<file path="config.mk">
export PLATFORM = ihp-sg13g2
export DESIGN_NAME = act_pingpong_buffer
export DESIGN_NICKNAME = d
export VERILOG_FILES = /design/src/rtl/act_buf_pkg.sv /design/src/rtl/act_bank_fifo.sv /design/src/rtl/act_pingpong_buffer.sv
export SDC_FILE = /design/constraint.sdc
export NUM_CORES = 1
export LEC_CHECK = 0
export BUFFER_PORTS_ARGS = -buffer_cell sg13g2_buf_4
export CORE_ASPECT_RATIO = 1.25
export CORE_MARGIN = 20
export CORE_UTILIZATION = 46
export CTS_BUF_LIST = sg13g2_buf_2 sg13g2_buf_4 sg13g2_buf_8
export DETAILED_ROUTE_END_ITERATION = 16
export PLACE_DENSITY = 0.72
export SYNTH_ARGS = -nofsm -noshare
export SYNTH_HDL_FRONTEND = slang
export SYNTH_HIERARCHICAL = 1
export SYNTH_SLANG_ARGS = --single-unit
</file>
<file path="constraint.sdc">
create_clock -name clk -period 4.9 [get_ports clk]
set_input_delay 0 -clock clk [delete_from_list [all_inputs] [get_ports clk]]
set_output_delay 0 -clock clk [all_outputs]
set_load 0.02 [all_outputs]
</file>
<file path="src/rtl/act_buf_pkg.sv">
// Shared definitions for the ping-pong activation buffer: row geometry and the packed row type.
// A row holds three 8-bit activations, with row0 in the lowest byte.
package act_buf_pkg;

    localparam int DATA_W   = 24;
    localparam int ROW_W    = 8;
    localparam int ROW0_LSB = 0;
    localparam int ROW1_LSB = 8;
    localparam int ROW2_LSB = 16;

    typedef logic [2:0][ROW_W-1:0] act_row_t;

    function automatic act_row_t pack_row(
        input logic [ROW_W-1:0] a0,
        input logic [ROW_W-1:0] a1,
        input logic [ROW_W-1:0] a2
    );
        act_row_t row;
        row[0] = a0;
        row[1] = a1;
        row[2] = a2;
        return row;
    endfunction

endpackage

</file>
<file path="src/rtl/act_bank_fifo.sv">
// Single activation bank: a DEPTH-entry synchronous FIFO with a show-ahead head.
// flush returns both pointers and the count to zero without touching storage.
module act_bank_fifo #(
    parameter int DATA_W = 24,
    parameter int DEPTH  = 8,
    parameter int CNT_W  = $clog2(DEPTH) + 1
) (
    input  logic              clk,
    input  logic              rst,
    input  logic              flush,
    input  logic              push,
    input  logic              pop,
    input  logic [DATA_W-1:0] data,
    output logic [CNT_W-1:0]  count,
    output logic [DATA_W-1:0] head
);

    localparam int ADDR_W = $clog2(DEPTH);

    logic [DATA_W-1:0] r_mem [DEPTH];
    logic [ADDR_W-1:0] r_wr_ptr;
    logic [ADDR_W-1:0] r_rd_ptr;
    logic [CNT_W-1:0]  r_count;
    logic              w_push;
    logic              w_pop;

    assign w_push = push && (r_count != CNT_W'(DEPTH));
    assign w_pop  = pop && (r_count != '0);

    // NOTE: storage is deliberately left out of reset; an entry is only visible once count covers it.
    always_ff @(posedge clk) begin
        if (w_push) begin
            r_mem[r_wr_ptr] <= data;
        end
    end

    // NOTE: every state register here is assigned with <= so all banks see pre-edge values.
    always_ff @(posedge clk) begin
        if (rst || flush) begin
            r_wr_ptr <= '0;
            r_rd_ptr <= '0;
            r_count  <= '0;
        end else begin
            if (w_push) begin
                r_wr_ptr <= r_wr_ptr + ADDR_W'(1);
            end
            if (w_pop) begin
                r_rd_ptr <= r_rd_ptr + ADDR_W'(1);
            end
            case ({w_push, w_pop})
                2'b10:   r_count <= r_count + CNT_W'(1);
                2'b01:   r_count <= r_count - CNT_W'(1);
                default: r_count <= r_count;
            endcase
        end
    end

    assign count = r_count;
    assign head  = (r_count == '0) ? '0 : r_mem[r_rd_ptr];

endmodule

</file>
<file path="src/rtl/act_pingpong_buffer.sv">
// Ping-pong activation store: one bank is filled while the other feeds the systolic array.
// A swap is only granted once the read bank drains, so no row is ever lost across a layer change.
module act_pingpong_buffer #(
    parameter int DATA_W = act_buf_pkg::DATA_W,
    parameter int DEPTH  = 8,
    parameter int CNT_W  = $clog2(DEPTH) + 1
) (
    input  logic              clk,
    input  logic              rst,
    input  logic              clear,
    input  logic              wr_valid,
    input  logic [DATA_W-1:0] wr_data,
    output logic              wr_ready,
    input  logic              rd_ready,
    output logic              rd_valid,
    output logic [DATA_W-1:0] rd_data,
    input  logic              swap,
    output logic              swap_done,
    output logic              swap_err,
    output logic              rd_bank,
    output logic [CNT_W-1:0]  rd_count,
    output logic [CNT_W-1:0]  wr_count
);

    logic              r_rd_bank;
    logic              r_swap_done;
    logic              r_swap_err;
    logic [CNT_W-1:0]  w_count [2];
    logic [DATA_W-1:0] w_head  [2];
    logic [1:0]        w_push;
    logic [1:0]        w_pop;
    logic [1:0]        w_flush;
    logic              w_push_fire;
    logic              w_pop_fire;
    logic              w_swap_ok;
    logic              w_swap_accept;
    logic              w_swap_reject;

    assign rd_count = w_count[r_rd_bank];
    assign wr_count = w_count[~r_rd_bank];
    assign rd_data  = w_head[r_rd_bank];
    assign wr_ready = (wr_count != CNT_W'(DEPTH));
    assign rd_valid = (rd_count != '0);

    assign w_push_fire = wr_valid && wr_ready;
    assign w_pop_fire  = rd_ready && rd_valid;

    // The read bank must be empty once this cycle's pop has been taken into account.
    assign w_swap_ok     = (rd_count == '0) || ((rd_count == CNT_W'(1)) && w_pop_fire);
    assign w_swap_accept = swap && !clear && w_swap_ok;
    assign w_swap_reject = swap && !clear && !w_swap_ok;

    // Push and pop follow the pre-swap roles; the drained bank is flushed as it becomes the write bank.
    assign w_push[0]  = w_push_fire && r_rd_bank;
    assign w_push[1]  = w_push_fire && !r_rd_bank;
    assign w_pop[0]   = w_pop_fire && !r_rd_bank;
    assign w_pop[1]   = w_pop_fire && r_rd_bank;
    assign w_flush[0] = clear || (w_swap_accept && !r_rd_bank);
    assign w_flush[1] = clear || (w_swap_accept && r_rd_bank);

    for (genvar b = 0; b < 2; b++) begin : g_bank
        act_bank_fifo #(
            .DATA_W (DATA_W),
            .DEPTH  (DEPTH),
            .CNT_W  (CNT_W)
        ) u_bank (
            .clk   (clk),
            .rst   (rst),
            .flush (w_flush[b]),
            .push  (w_push[b]),
            .pop   (w_pop[b]),
            .data  (wr_data),
            .count (w_count[b]),
            .head  (w_head[b])
        );
    end

    always_ff @(posedge clk) begin
        if (rst) begin
            r_rd_bank   <= 1'b0;
            r_swap_done <= 1'b0;
            r_swap_err  <= 1'b0;
        end else begin
            r_swap_done <= w_swap_accept;
            r_swap_err  <= w_swap_reject;
            if (w_swap_accept) begin
                r_rd_bank <= ~r_rd_bank;
            end
        end
    end

    assign rd_bank   = r_rd_bank;
    assign swap_done = r_swap_done;
    assign swap_err  = r_swap_err;

endmodule

</file>
=== Word-level counts from Yosys, hierarchy flattened ===
Memories as Yosys holds them, arrays and structs flattened. A register that Yosys moved wholly into a read port is not among the register bits.
Cells that the tools add are included.

* Bits in registers: 23
* Bits in writable memories: 384
* ROM bits: 0
* Word-level logic and storage cells: 85
* Output and inout port bits: 37
* Memories: 2
* Latch bits: 0
* Input port bits: 30

* Bitwise gates (word level): 3
* Order comparisons: 2
* Muxes and demuxes: 21
* $add $sub $neg: 8
* Reduce and logical (&&, ||, !) cells: 32
* Multipliers: 0
* Shift operators: 0
* Equal/unequal tests: 8
* Div/mod/pow operators: 0

{| class="wikitable"
|+ Memories
! name !! words !! bits a word !! rd ports !! clocked after Yosys merged registers in !! write ports !! RTL line !! RTL
|-
| g_bank[0].u_bank.r_mem || 8 || 24 || 1 || 1 || 1 || act_bank_fifo.sv:20 || <nowiki>logic [DATA_W-1:0] r_mem [DEPTH];</nowiki>
|-
| g_bank[1].u_bank.r_mem || 8 || 24 || 1 || 1 || 1 || act_bank_fifo.sv:20 ||
|}

{| class="wikitable"
|+ Operators by type and width
! kind !! count
|-
| $mux W24 || 5
|-
| $mux W4 || 6
|-
| $logic_and A1 B1 Y1 || 16
|-
| $pmux W4 S2 || 2
|-
| $add A3 B1 Y3 const B || 4
|-
| $logic_not A4 Y1 || 3
|-
| $mux W3 || 4
|-
| $ne A4 B4 Y1 const B || 3
|-
| $reduce_bool A4 Y1 || 3
|-
| $add A4 B1 Y4 const B || 2
|-
| $sub A4 B1 Y4 const B || 2
|-
| $logic_or A1 B1 Y1 || 5
|-
| $eq A2 B1 Y1 const B || 2
|-
| $eq A2 B2 Y1 const B || 2
|-
| $eq A4 B1 Y1 const B || 1
|-
| $ge A2 B2 Y1 const B || 2
|-
| $mux W1 || 4
|-
| $not A1 Y2 || 2
|-
| $reduce_bool A2 Y1 || 2
|-
| $logic_not A1 Y1 || 3
|-
| $not A1 Y1 || 1
|}

=== Logic depth before layout (Yosys ltp) ===
Gate-level depths: netlist (run 1).

* Depth after elaboration: 13
* Depth in mapped cells: 11
* Depth with buffers taken out: 8

=== Cells and area by module ===
The synthesis (run 1) kept the hierarchy.

{| class="wikitable"
|+ By module, submodules not included
! module !! seq. area each (µm²) !! area each (µm²) !! cells each !! instances
|-
| act_bank_fifo || 10042.7 || 17622.4 || 645 || 2
|-
| act_pingpong_buffer || 147.0 || 1132.2 || 71 || 1
|}

=== Least setup slack after synthesis (run 1) ===
OpenSTA, ideal clock, no wires.

* Path kind: register -> register
* Start: register r_rd_bank (netlist: rd_bank)
* End: memory g_bank[0].u_bank.r_mem[1][0]
* Slack: 3.229 ns
* Arrival: 1.549 ns
* Clock period less this slack: 1.671 ns
* Buffers on the path: 6
* Cell stages (with the launch flop): 12
* Path through: dfrbpq_1 > buf_16 > buf_1 > and3_1 > buf_4 > inv_2 > a21o_1 > buf_8 > nor4_2 > buf_4 > buf_8 > mux2_1

* Word-level cells in the longest chain between the ends: 11

{| class="wikitable"
|+ RTL lines
! element !! RTL line !! RTL
|-
| start: declaration || act_pingpong_buffer.sv:25 || <nowiki>logic r_rd_bank;</nowiki>
|-
| start signal: assignment || act_pingpong_buffer.sv:87 || <nowiki>r_rd_bank <= ~r_rd_bank;</nowiki>
|-
| $not A1 Y1 || act_pingpong_buffer.sv:40 || <nowiki>assign wr_count = w_count[~r_rd_bank];</nowiki>
|-
| $not A1 Y2 || act_pingpong_buffer.sv:40 ||
|-
| $mux W4 (implied by the code) (3 in a row) || act_pingpong_buffer.sv:40 ||
|-
| $ne A4 B4 Y1 || act_pingpong_buffer.sv:42 || <nowiki>assign wr_ready = (wr_count != CNT_W'(DEPTH));</nowiki>
|-
| $logic_and A1 B1 Y1 || act_pingpong_buffer.sv:45 || <nowiki>assign w_push_fire = wr_valid && wr_ready;</nowiki>
|-
| $logic_and A1 B1 Y1 (*) || act_pingpong_buffer.sv:54 || <nowiki>assign w_push[0] = w_push_fire && r_rd_bank;</nowiki>
|-
| net w_push[0] || act_pingpong_buffer.sv:30 || <nowiki>logic [1:0] w_push;</nowiki>
|-
| $logic_and A1 B1 Y1 (*) || act_bank_fifo.sv:27 || <nowiki>assign w_push = push && (r_count != CNT_W'(DEPTH));</nowiki>
|-
| $mux W1 (*) || act_bank_fifo.sv:32 || <nowiki>if (w_push) begin</nowiki>
|-
| $mux W1 (implied by the code) (*) || act_bank_fifo.sv:33 || <nowiki>r_mem[r_wr_ptr] <= data;</nowiki>
|-
| end: declaration || act_bank_fifo.sv:20 ||
|}

Mark *: on every way through the listed nets, which the timed path passes. The rest lies on a longest branch. The select of a mux whose other input is x is not followed.

==> impl_metrics.toml, run 1 <==
[synth]
yosys.area_share.xor_xnor_pct = 0.319
synth.top_cells.by_area = "dfrbpq_1, mux2_1, mux4_1"
seq_area_frac_synth_pct = 55.6
netlist_area_mm2 = 0.0364
synth_comb_area_leader = "multiplexers"
synth_mux_area_share_pct = 30.9
synth_simple_gate_area_share_pct = 3.49
yosysTopAreaCellShare_pct = 55.6
syn_inst = 1361
ys_warn_count = 5
synth_cell_types = 37
synth-compound-area-share_pct = 2.46
yosys-top-cells-count = "mux2_1, dfrbpq_1, mux4_1"
yosysMostFrequentCell = "mux2_1"
syn_area_per_cell_um2 = 26.7
ys_ff_latch = 413
yosys.area.top_type = "dfrbpq_1"
ys.flop_type = "dfrbpq_1"

[drt]
ant_nets = 0
drc = 0
routedWlPerCell_um = 31.4
wl_metal3_um = 26200
drt-total-wl_um = 60300
wl_metal4_um = 851
vias = 11300
dr.pass1.iters = 4
avgViaCountPerCell = 5.88
drtIter0Drc = 462
wl_metal2_um = 33200

[floorplan]
die_area_mm2 = 0.103
start_util_pct = 46.8
dieHeight_um = 354
die_w_um = 292
num_tap_cells = 0
coreArea_mm2 = 0.0778
row_count = 82
io_pins = 67

[sta]
holdWs_ns = 0.0596
setup_ws_ns = 2.39
setup_violations = 0
finalHoldViolations = 0
worst_pin_slew_ns = 0.871
final.min_clock_period_ns = 2.51
drv_fanout = 0
drv_slew = 0
rsz0062_at_grt = "false"
tns_ns = 0
fin_skew_ns = 0.00772
fmax_ghz = 0.398
fin_crit_sh_pct = 51.3
relSlewSlack_pct = 65.3

[power_and_ir_drop]
p_clk_share_pct = 25.4
p_per_area_mw_per_mm2 = 174
swShare_pct = 14.9
p_comb_share_pct = 6.0
seq_power_share_pct = 68.7
power_mw = 7.15
p_leak_nw = 2540
power.switching_mw = 1.07
intPower_mw = 6.08
vdd_ir_drop_max_mv = 3.82

[placed_design]
io_buffers = 66
finalWeightedCongestion = 0.518
dp.cells = 1833
pre_cts_ws_ns = 2.63
post-dp-hpwl_um = 45200

[grt]
grt_pass1_vias = 12500
grt_pass1_wl_um = 92000
grt_overflow_total = 0
grt_use_total_pct = 7.54
antenna_found_initial = 0
grt_max_degree = 9

[critical_path]
rrSetupSlack_ns = 2.63
worst_path_largest_cell_delay_ns = 0.39
cp-endpoint = "rd_data[21]"
cpMaxStageDelayCell = "buf_1"
rr_worst_depth = 10
worstPathRequired_ns = 4.90
cpMostUsedCell = "buf_1"
cp.arrival_ns = 2.51
r2r_end = "g_bank[0].u_bank/r_mem[7][8]"
critical_path_class = "reg -> out"
path_max_fanout = 8
r2r_start = "g_bank[0].u_bank/count[0]"
cp_cell_sequence = "buf_1 -> buf_1 -> buf_1 -> mux4_1 -> a22oi_1 -> inv_1 -> mux2_1 -> buf_4"
end_kind = "output port"
critPathLaunchType = "flip-flop"

[outcome]
status = "complete, no violations"

[final_layout]
drive_above_1_share_pct = 8.02
fillers = 4024
fin_nets = 1948
diodes = 0
syn_to_final_growth_pct = 12.9
final_cells = 1921

[clock_network]
clk_path_buf_depth = 3
cts_made_buffers = 61
cts_root_buffer = "buf_8"
cts_tree = "done"
postCtsSetupRepairBufs = 0
htree_levels = 3
clock_sinks = 413
clkLatencyLatePin_ns = 0.31
clkTransAtPathRegs_ns = 0.03

[flow_run]
drv_cap = 0

[hold_path]
min_path_type = "in -> reg"
worst max-delay path: cells and delay by family (launching register included):
kind,cells,cell delay (ns)
DFF,1,0.30
buffers and inverters,5,1.29
muxes,2,0.51
AOI/OAI and AO/OA,1,0.10
registers in the layout (all words and copies together), names as in the netlist, named ones only:
register and count:
g_bank.u_bank/count 8, g_bank.u_bank/r_rd_ptr 6, g_bank.u_bank/r_wr_ptr 6, swap_done 1, rd_bank 1, g_bank.u_bank/r_mem 384, swap_err 1
how the worst min path moves through the flow:
stage                     depth (start not counted)   startpoint  slack (ns)                       endpoint
final                                             3  wr_data[23]        0.06  g_bank[1].u_bank/r_mem[5][23]
after global routing                              3  wr_data[23]        0.03  g_bank[1].u_bank/r_mem[2][23]
after CTS                                         3  wr_data[23]        0.03  g_bank[1].u_bank/r_mem[5][23]
after detailed placement                          2        clear        0.16                       swap_err
after global placement                            2          rst        0.17                       swap_err
after floorplan                                   1          rst        0.06                       swap_err
cells in the final DEF (no fill, tap or decap):
cell / count
or4_1: 8
mux2_1: 418
o21ai_1: 16
nand2b_1: 6
nor4_2: 6
or3_1: 4
tiehi: 413
dfrbpq_1: 413
or2_1: 3
inv_2: 2
nor2_2: 2
inv_1: 55
a22oi_1: 48
nor4_1: 3
a21oi_1: 12
a21oi_2: 3
nand4_1: 6
a21o_1: 6
nor3_1: 4
and3_1: 2
nor3_2: 7
buf_8: 66
nor2b_1: 13
mux4_1: 96
dlygate4sd3_1: 22
nand3_1: 8
nor2b_2: 2
nand2_1: 12
xnor2_1: 2
xor2_1: 6
nor2_1: 19
nand3b_1: 4
and2_1: 8
buf_4: 66
buf_1: 158
and4_1: 2
routing by layer:
metal	track usage, %	up-vias	part of all wire, %
Metal5	0	-	0
Metal4	0.0905	0	1.4
Metal3	12.0	95	43
Metal2	18.8	5143	55
Metal1	-	6051	-
stage by stage:
stage | area (µm²) | utilization, %
3_3_place_gp | 39200 | 50.3
4_1_cts | 41100 | 52.8
5_1_grt | 41100 | 52.8
2_1_floorplan | 39400 | -
6_report | 41100 | 52.8
3_5_place_dp | 39200 | 50.3
cell families (layout without fill, tap and decap cells):
kind of cell,count (synthesis),after routing
mux,514,514
flops,413,413
buf+inv,219,369
simple gates,119,119
compound gates,85,85
xor+xnor,8,8
other cells,3,413
timing repair:
| action | 4_1_cts | 5_1_grt |
|---|---|---|
| hold buffers | 22 | 0 |
| resized for setup | 0 | 0 |
| endpoints found under the hold margin | 62 | 0 |
final cells by class:
type	count	area (µm²)	share of cell area, %
inverters	57	314	0.764
clock buffers	66	1560	3.79
multi-input cells	726	13500	32.9
tie cells	413	3000	7.30
repair buffers	246	2460	6.00
flip-flops and latches	413	20200	49.2
power by group through the flow:
stage	Sequential, mW	Clock, mW	Combinational [mW]
3_3_place_gp	4.95	0	0.404
3_5_place_dp	4.96	0	0.410
6_report	4.91	1.81	0.426
4_1_cts	4.91	1.84	0.425
2_1_floorplan	4.93	0	0.352
5_1_grt	4.92	1.94	0.465
No activity file was read; power rests on OpenSTA's default activity.
==> run 2: changes to the inputs <==
- ABC_AREA: default -> 1
- clock period: 4.9 -> 2.5 ns (I/O delays scaled with it)
==> run 2 against run 1 <==
Against the previous run: cell count increased by 54%; critical endpoint is now rd_data[6]; final area increased by 4.0%; setup slack got worse by 2.1 ns; total power increased by 100%; sequential power increased by 97%; wire length increased by 16%; flip-flop and latch count unchanged; count of clock-buffer cells in the layout unchanged; synthesized cell count increased by 69%.
==> impl_metrics.toml, run 2 <==
[floorplan]
start_util_pct = 47.0
die_w_um = 293
coreArea_mm2 = 0.0783
die_area_mm2 = 0.104
io_pins = 67
dieHeight_um = 356
num_tap_cells = 0
row_count = 82

[critical_path]
path_max_fanout = 8
critPathLaunchType = "flip-flop"
critical_path_class = "reg -> out"
end_kind = "output port"
cp.arrival_ns = 2.19
worstPathRequired_ns = 2.50

[placed_design]
post-dp-hpwl_um = 53900
io_buffers = 66
finalWeightedCongestion = 0.493
pre_cts_ws_ns = 0.389

[sta]
drv_slew = 0
finalHoldViolations = 0
final.min_clock_period_ns = 2.19
setup_ws_ns = 0.307
tns_ns = 0
drv_fanout = 0
fmax_ghz = 0.456
holdWs_ns = 0.0516
rsz0062_at_grt = "false"
worst_pin_slew_ns = 0.483
relSlewSlack_pct = 80.7
fin_skew_ns = 0.00747
fin_crit_sh_pct = 87.7
setup_violations = 0

[power_and_ir_drop]
p_per_area_mw_per_mm2 = 336
p_clk_share_pct = 24.8
intPower_mw = 11.9
vdd_ir_drop_max_mv = 5.66
swShare_pct = 17.4
p_comb_share_pct = 8.0
power.switching_mw = 2.49
p_leak_nw = 2420
seq_power_share_pct = 67.2

[synth]
seq_area_frac_synth_pct = 55.0
netlist_area_mm2 = 0.0368
yosysMostFrequentCell = "o21ai_1"
yosysTopAreaCellShare_pct = 55.0
syn_inst = 2304
yosys.area.top_type = "dfrbpq_1"
yosys-top-cells-count = "o21ai_1, dfrbpq_1, nand2_1"
ys_warn_count = 5
synth_cell_types = 29
ys_ff_latch = 413
synth.top_cells.by_area = "dfrbpq_1, o21ai_1, nand2_1"
ys.flop_type = "dfrbpq_1"
syn_area_per_cell_um2 = 16.0

[hold_path]
min_path_type = "in -> reg"

[drt]
avgViaCountPerCell = 5.79
routedWlPerCell_um = 23.7
vias = 17100
wl_metal2_um = 36700
drtIter0Drc = 983
ant_nets = 0
wl_metal3_um = 30300
drt-total-wl_um = 70000
dr.pass1.iters = 5
drc = 0
wl_metal4_um = 2930

[clock_network]
clock_sinks = 413
cts_tree = "done"
postCtsSetupRepairBufs = 0
htree_levels = 3
clkTransAtPathRegs_ns = 0.03
clk_path_buf_depth = 3
cts_root_buffer = "buf_8"
clkLatencyLatePin_ns = 0.32
cts_made_buffers = 61

[grt]
antenna_found_initial = 0
grt_use_total_pct = 8.75
grt_overflow_total = 0
grt_pass1_vias = 16500
grt_max_degree = 9
grt_pass1_wl_um = 109000

[final_layout]
diodes = 0
largest_reg_flops = 384
fin_nets = 2983
final_cell_mix = "o21ai_1, dfrbpq_1, tiehi"
drive_above_1_share_pct = 6.63
syn_to_final_growth_pct = 16.2
final_common_cell = "o21ai_1"
regMostFlops = "g_bank.u_bank/r_mem"

[flow_run]
drv_cap = 0

[outcome]
status = "complete, no violations"
[run 2: cells by family (layout without fill, tap and decap cells)]
logic type,Yosys count,count (layout),synth area share (%)
and+or+nand+nor,615,615,12.9
DFF,413,413,55.0
buffers and inverters,405,647,8.94
muxes,48,48,2.37
AOI/OAI and AO/OA,820,820,20.7
other,3,413,0.0592
[run 2: critical path: stages, from the launching register on]
cell	delay, ns
dfrbpq_1	0.20
buf_1	0.18
buf_1	0.12
buf_1	0.23
buf_1	0.26
buf_1	0.29
buf_2	0.24
mux2_1	0.23
buf_4	0.10
[run 2: area by class of cell]
type                            instances  area [µm²]
Clock buffer                           66        1560
Fill cell                            4415       35500
Inverter                              235        1310
Multi-Input combinational cell       1483       13200
Sequential cell                       413       20200
Tie cell                              413        3000
Timing Repair Buffer                  346        3400
[run 2: worst paths after layout]
path	startpoint	endpoint	slack (ns)	cells after the start
max	rd_bank	rd_data[6]	0.31	8
min	swap	rd_bank	0.05	5
max reg2reg	rd_bank	g_bank[0].u_bank/r_mem[2][3]	0.34	15
min reg2reg	g_bank[0].u_bank/r_rd_ptr[2]	flip-flop	0.29	1
[run 2: timing repair]
| item | CTS | global route |
|---|---|---|
| setup endpoints to repair | 0 | 1 |
| resized for setup | 0 | 1 |
| hold buffers | 29 | 0 |
| hold endpoints to repair | 207 | 0 |
[run 2: routing by layer]
metal	part of all wire (%)	vias to the layer above	track usage [%]
Metal5	0.037	-	0
Metal4	4.2	6	0.0982
Metal3	43	489	13.5
Metal2	53	7745	22.3
Metal1	-	8877	-
[run 2: power by group through the flow]
stage	Sequential (mW)	Combinational, mW	Clock, mW
2_1_floorplan	9.67	0.791	0
3_5_place_dp	9.74	1.10	0
3_3_place_gp	9.72	1.07	0
5_1_grt	9.68	1.30	3.85
6_report	9.65	1.14	3.57
4_1_cts	9.65	1.14	3.61
[run 2: metrics by stage]
step / cell area, µm² / std cells / power, mW / utilization (%)
3_5_place_dp: 40700 / 2861 / 10.8 / 52.0
4_1_cts: 42700 / 2956 / 14.4 / 54.6
3_3_place_gp: 40700 / 2861 / 10.8 / 52.0
6_report: 42700 / 2956 / 14.4 / 54.6
5_1_grt: 42700 / 2956 / 14.8 / 54.6
2_1_floorplan: 39700 / 2714 / 10.5 / -
==> run 3: changes to the inputs <==
- ABC_AREA: 1 -> default
- REMOVE_ABC_BUFFERS: default -> 1
==> run 3 against run 2 <==
Against the previous run: via count shrank 32%; setup slack gained 0.082 ns; clock power is essentially flat; maximum frequency grew 3.9%; wire length shrank 12%; sequential power is essentially flat; final area shrank 3.5%; non-clock buffer count shrank 91.
==> impl_metrics.toml, run 3 (synthesized netlist as in run 1, its figures left out) <==
[final_layout]
drive_above_1_share_pct = 9.02
syn_to_final_growth_pct = 13.3
regMostFlops = "g_bank.u_bank/r_mem"
diodes = 0
largest_reg_flops = 384
fillers = 4006
final_common_cell = "mux2_1"
final_cell_mix = "mux2_1, dfrbpq_1, tiehi"
fin_nets = 1957
fin_util_pct = 53.0

[clock_network]
cts_tree = "done"
htree_levels = 3
clkLatencyLatePin_ns = 0.32
cts_made_buffers = 61
clkTransAtPathRegs_ns = 0.03
clk_path_buf_depth = 3
postCtsSetupRepairBufs = 0
clock_sinks = 413
cts_root_buffer = "buf_8"
cts_resized = 0

[drt]
routedWlPerCell_um = 31.8
dr.pass1.iters = 5
avgViaCountPerCell = 6.00
drt-total-wl_um = 61400
ant_nets = 0
drtIter0Drc = 511
drc = 0
vias = 11600

[floorplan]
die_area_mm2 = 0.103
coreArea_mm2 = 0.0778
io_pins = 67
dieHeight_um = 354
row_count = 82
start_util_pct = 46.8
die_w_um = 292
num_tap_cells = 0

[sta]
finalHoldViolations = 0
relSlewSlack_pct = 76.3
final.min_clock_period_ns = 2.11
tns_ns = 0
drv_fanout = 0
fmax_ghz = 0.474
rsz0062_at_grt = "false"
fin_crit_sh_pct = 84.4
worst_pin_slew_ns = 0.595
fin_skew_ns = 0.0111
setup_ws_ns = 0.390
setup_violations = 0
drv_slew = 0

[placed_design]
finalWeightedCongestion = 0.488
pre_cts_ws_ns = 0.446
post-dp-hpwl_um = 45100
io_buffers = 66

[outcome]
status = "complete, no violations"

[power_and_ir_drop]
vdd_ir_drop_max_mv = 3.59
p_per_area_mw_per_mm2 = 340
p_leak_nw = 2540

[critical_path]
critical_path_class = "reg -> out"
worst_path_largest_cell_delay_ns = 0.34
cp.arrival_ns = 2.11
end_kind = "output port"
cp_cell_sequence = "buf_1 -> or4_1 -> nor2b_1 -> buf_1 -> a22oi_1 -> inv_1 -> mux2_1 -> buf_4"
cpMostUsedCell = "buf_1"
path_max_fanout = 8
crit_family = "buffers and inverters"
cpMaxStageDelayCell = "nor2b_1"
crit_buf_inv = 4
worstPathRequired_ns = 2.50
critPathLaunchType = "flip-flop"

[hold_path]
min_path_type = "in -> reg"

[grt]
grt_overflow_total = 0
grt_pass1_vias = 12600
grt_max_degree = 9
antenna_found_initial = 0
grt_pass1_wl_um = 93200
grt_use_total_pct = 7.75

[flow_run]
drv_cap = 0
[run 3: routing by layer]
| layer | wire length, µm | vias up | global-route usage [%] |
|---|---|---|---|
| Metal1 | - | 6065 | - |
| Metal2 | 33300 | 5389 | 19.0 |
| Metal3 | 27600 | 117 | 12.6 |
| Metal4 | 519 | 4 | 0 |
| Metal5 | 12 | - | 0 |
[run 3: timing repair]
action / in CTS / in global routing
endpoints found under the hold margin: 69 / 0
hold buffers: 23 / 0
setup endpoints to repair: 0 / 0
[run 3: cell type report]
type / instances / area, µm² / area share, %
clock buffers: 66 / 1560 / 3.78
tie cells: 413 / 3000 / 7.27
multi-input cells: 726 / 13500 / 32.8
inverters: 57 / 314 / 0.762
repair buffers: 255 / 2590 / 6.29
flip-flops and latches: 413 / 20200 / 49.1
[run 3: worst paths after layout]
kind | startpoint | endpoint | slack, ns | depth (start not counted)
hold reg to reg | g_bank[1].u_bank/r_mem[2][18] | g_bank[1].u_bank/r_mem[2][18] | 0.32 | 1
hold / removal | wr_data[4] | g_bank[0].u_bank/r_mem[3][4] | 0.04 | 3
setup / recovery | g_bank[0].u_bank/count[3] | rd_data[8] | 0.39 | 8
setup reg to reg | g_bank[1].u_bank/count[1] | g_bank[1].u_bank/r_mem[3][1] | 0.45 | 8
[run 3: report_power, final]
part           switching (mW)  internal (mW)
clock network            1.63           1.94
registers               0.143           9.48
logic                   0.328          0.500
[run 3: metrics by stage]
stage | cells | power [mW] | hold slack (ns) | instance area (µm²)
5_1_grt | 1930 | 14.4 | 0.0145 | 41200
6_report | 1930 | 14.0 | 0.0427 | 41200
3_5_place_dp | 1841 | 10.5 | 0.165 | 39300
4_1_cts | 1930 | 14.0 | 0.00561 | 41200
3_3_place_gp | 1841 | 10.5 | 0.158 | 39300
2_1_floorplan | 1609 | 10.3 | 0.0601 | 37100
[run 3: worst min-delay path: stages]
cell    delay (ns)
buf_4         0.06
buf_1         0.13
mux2_1        0.13
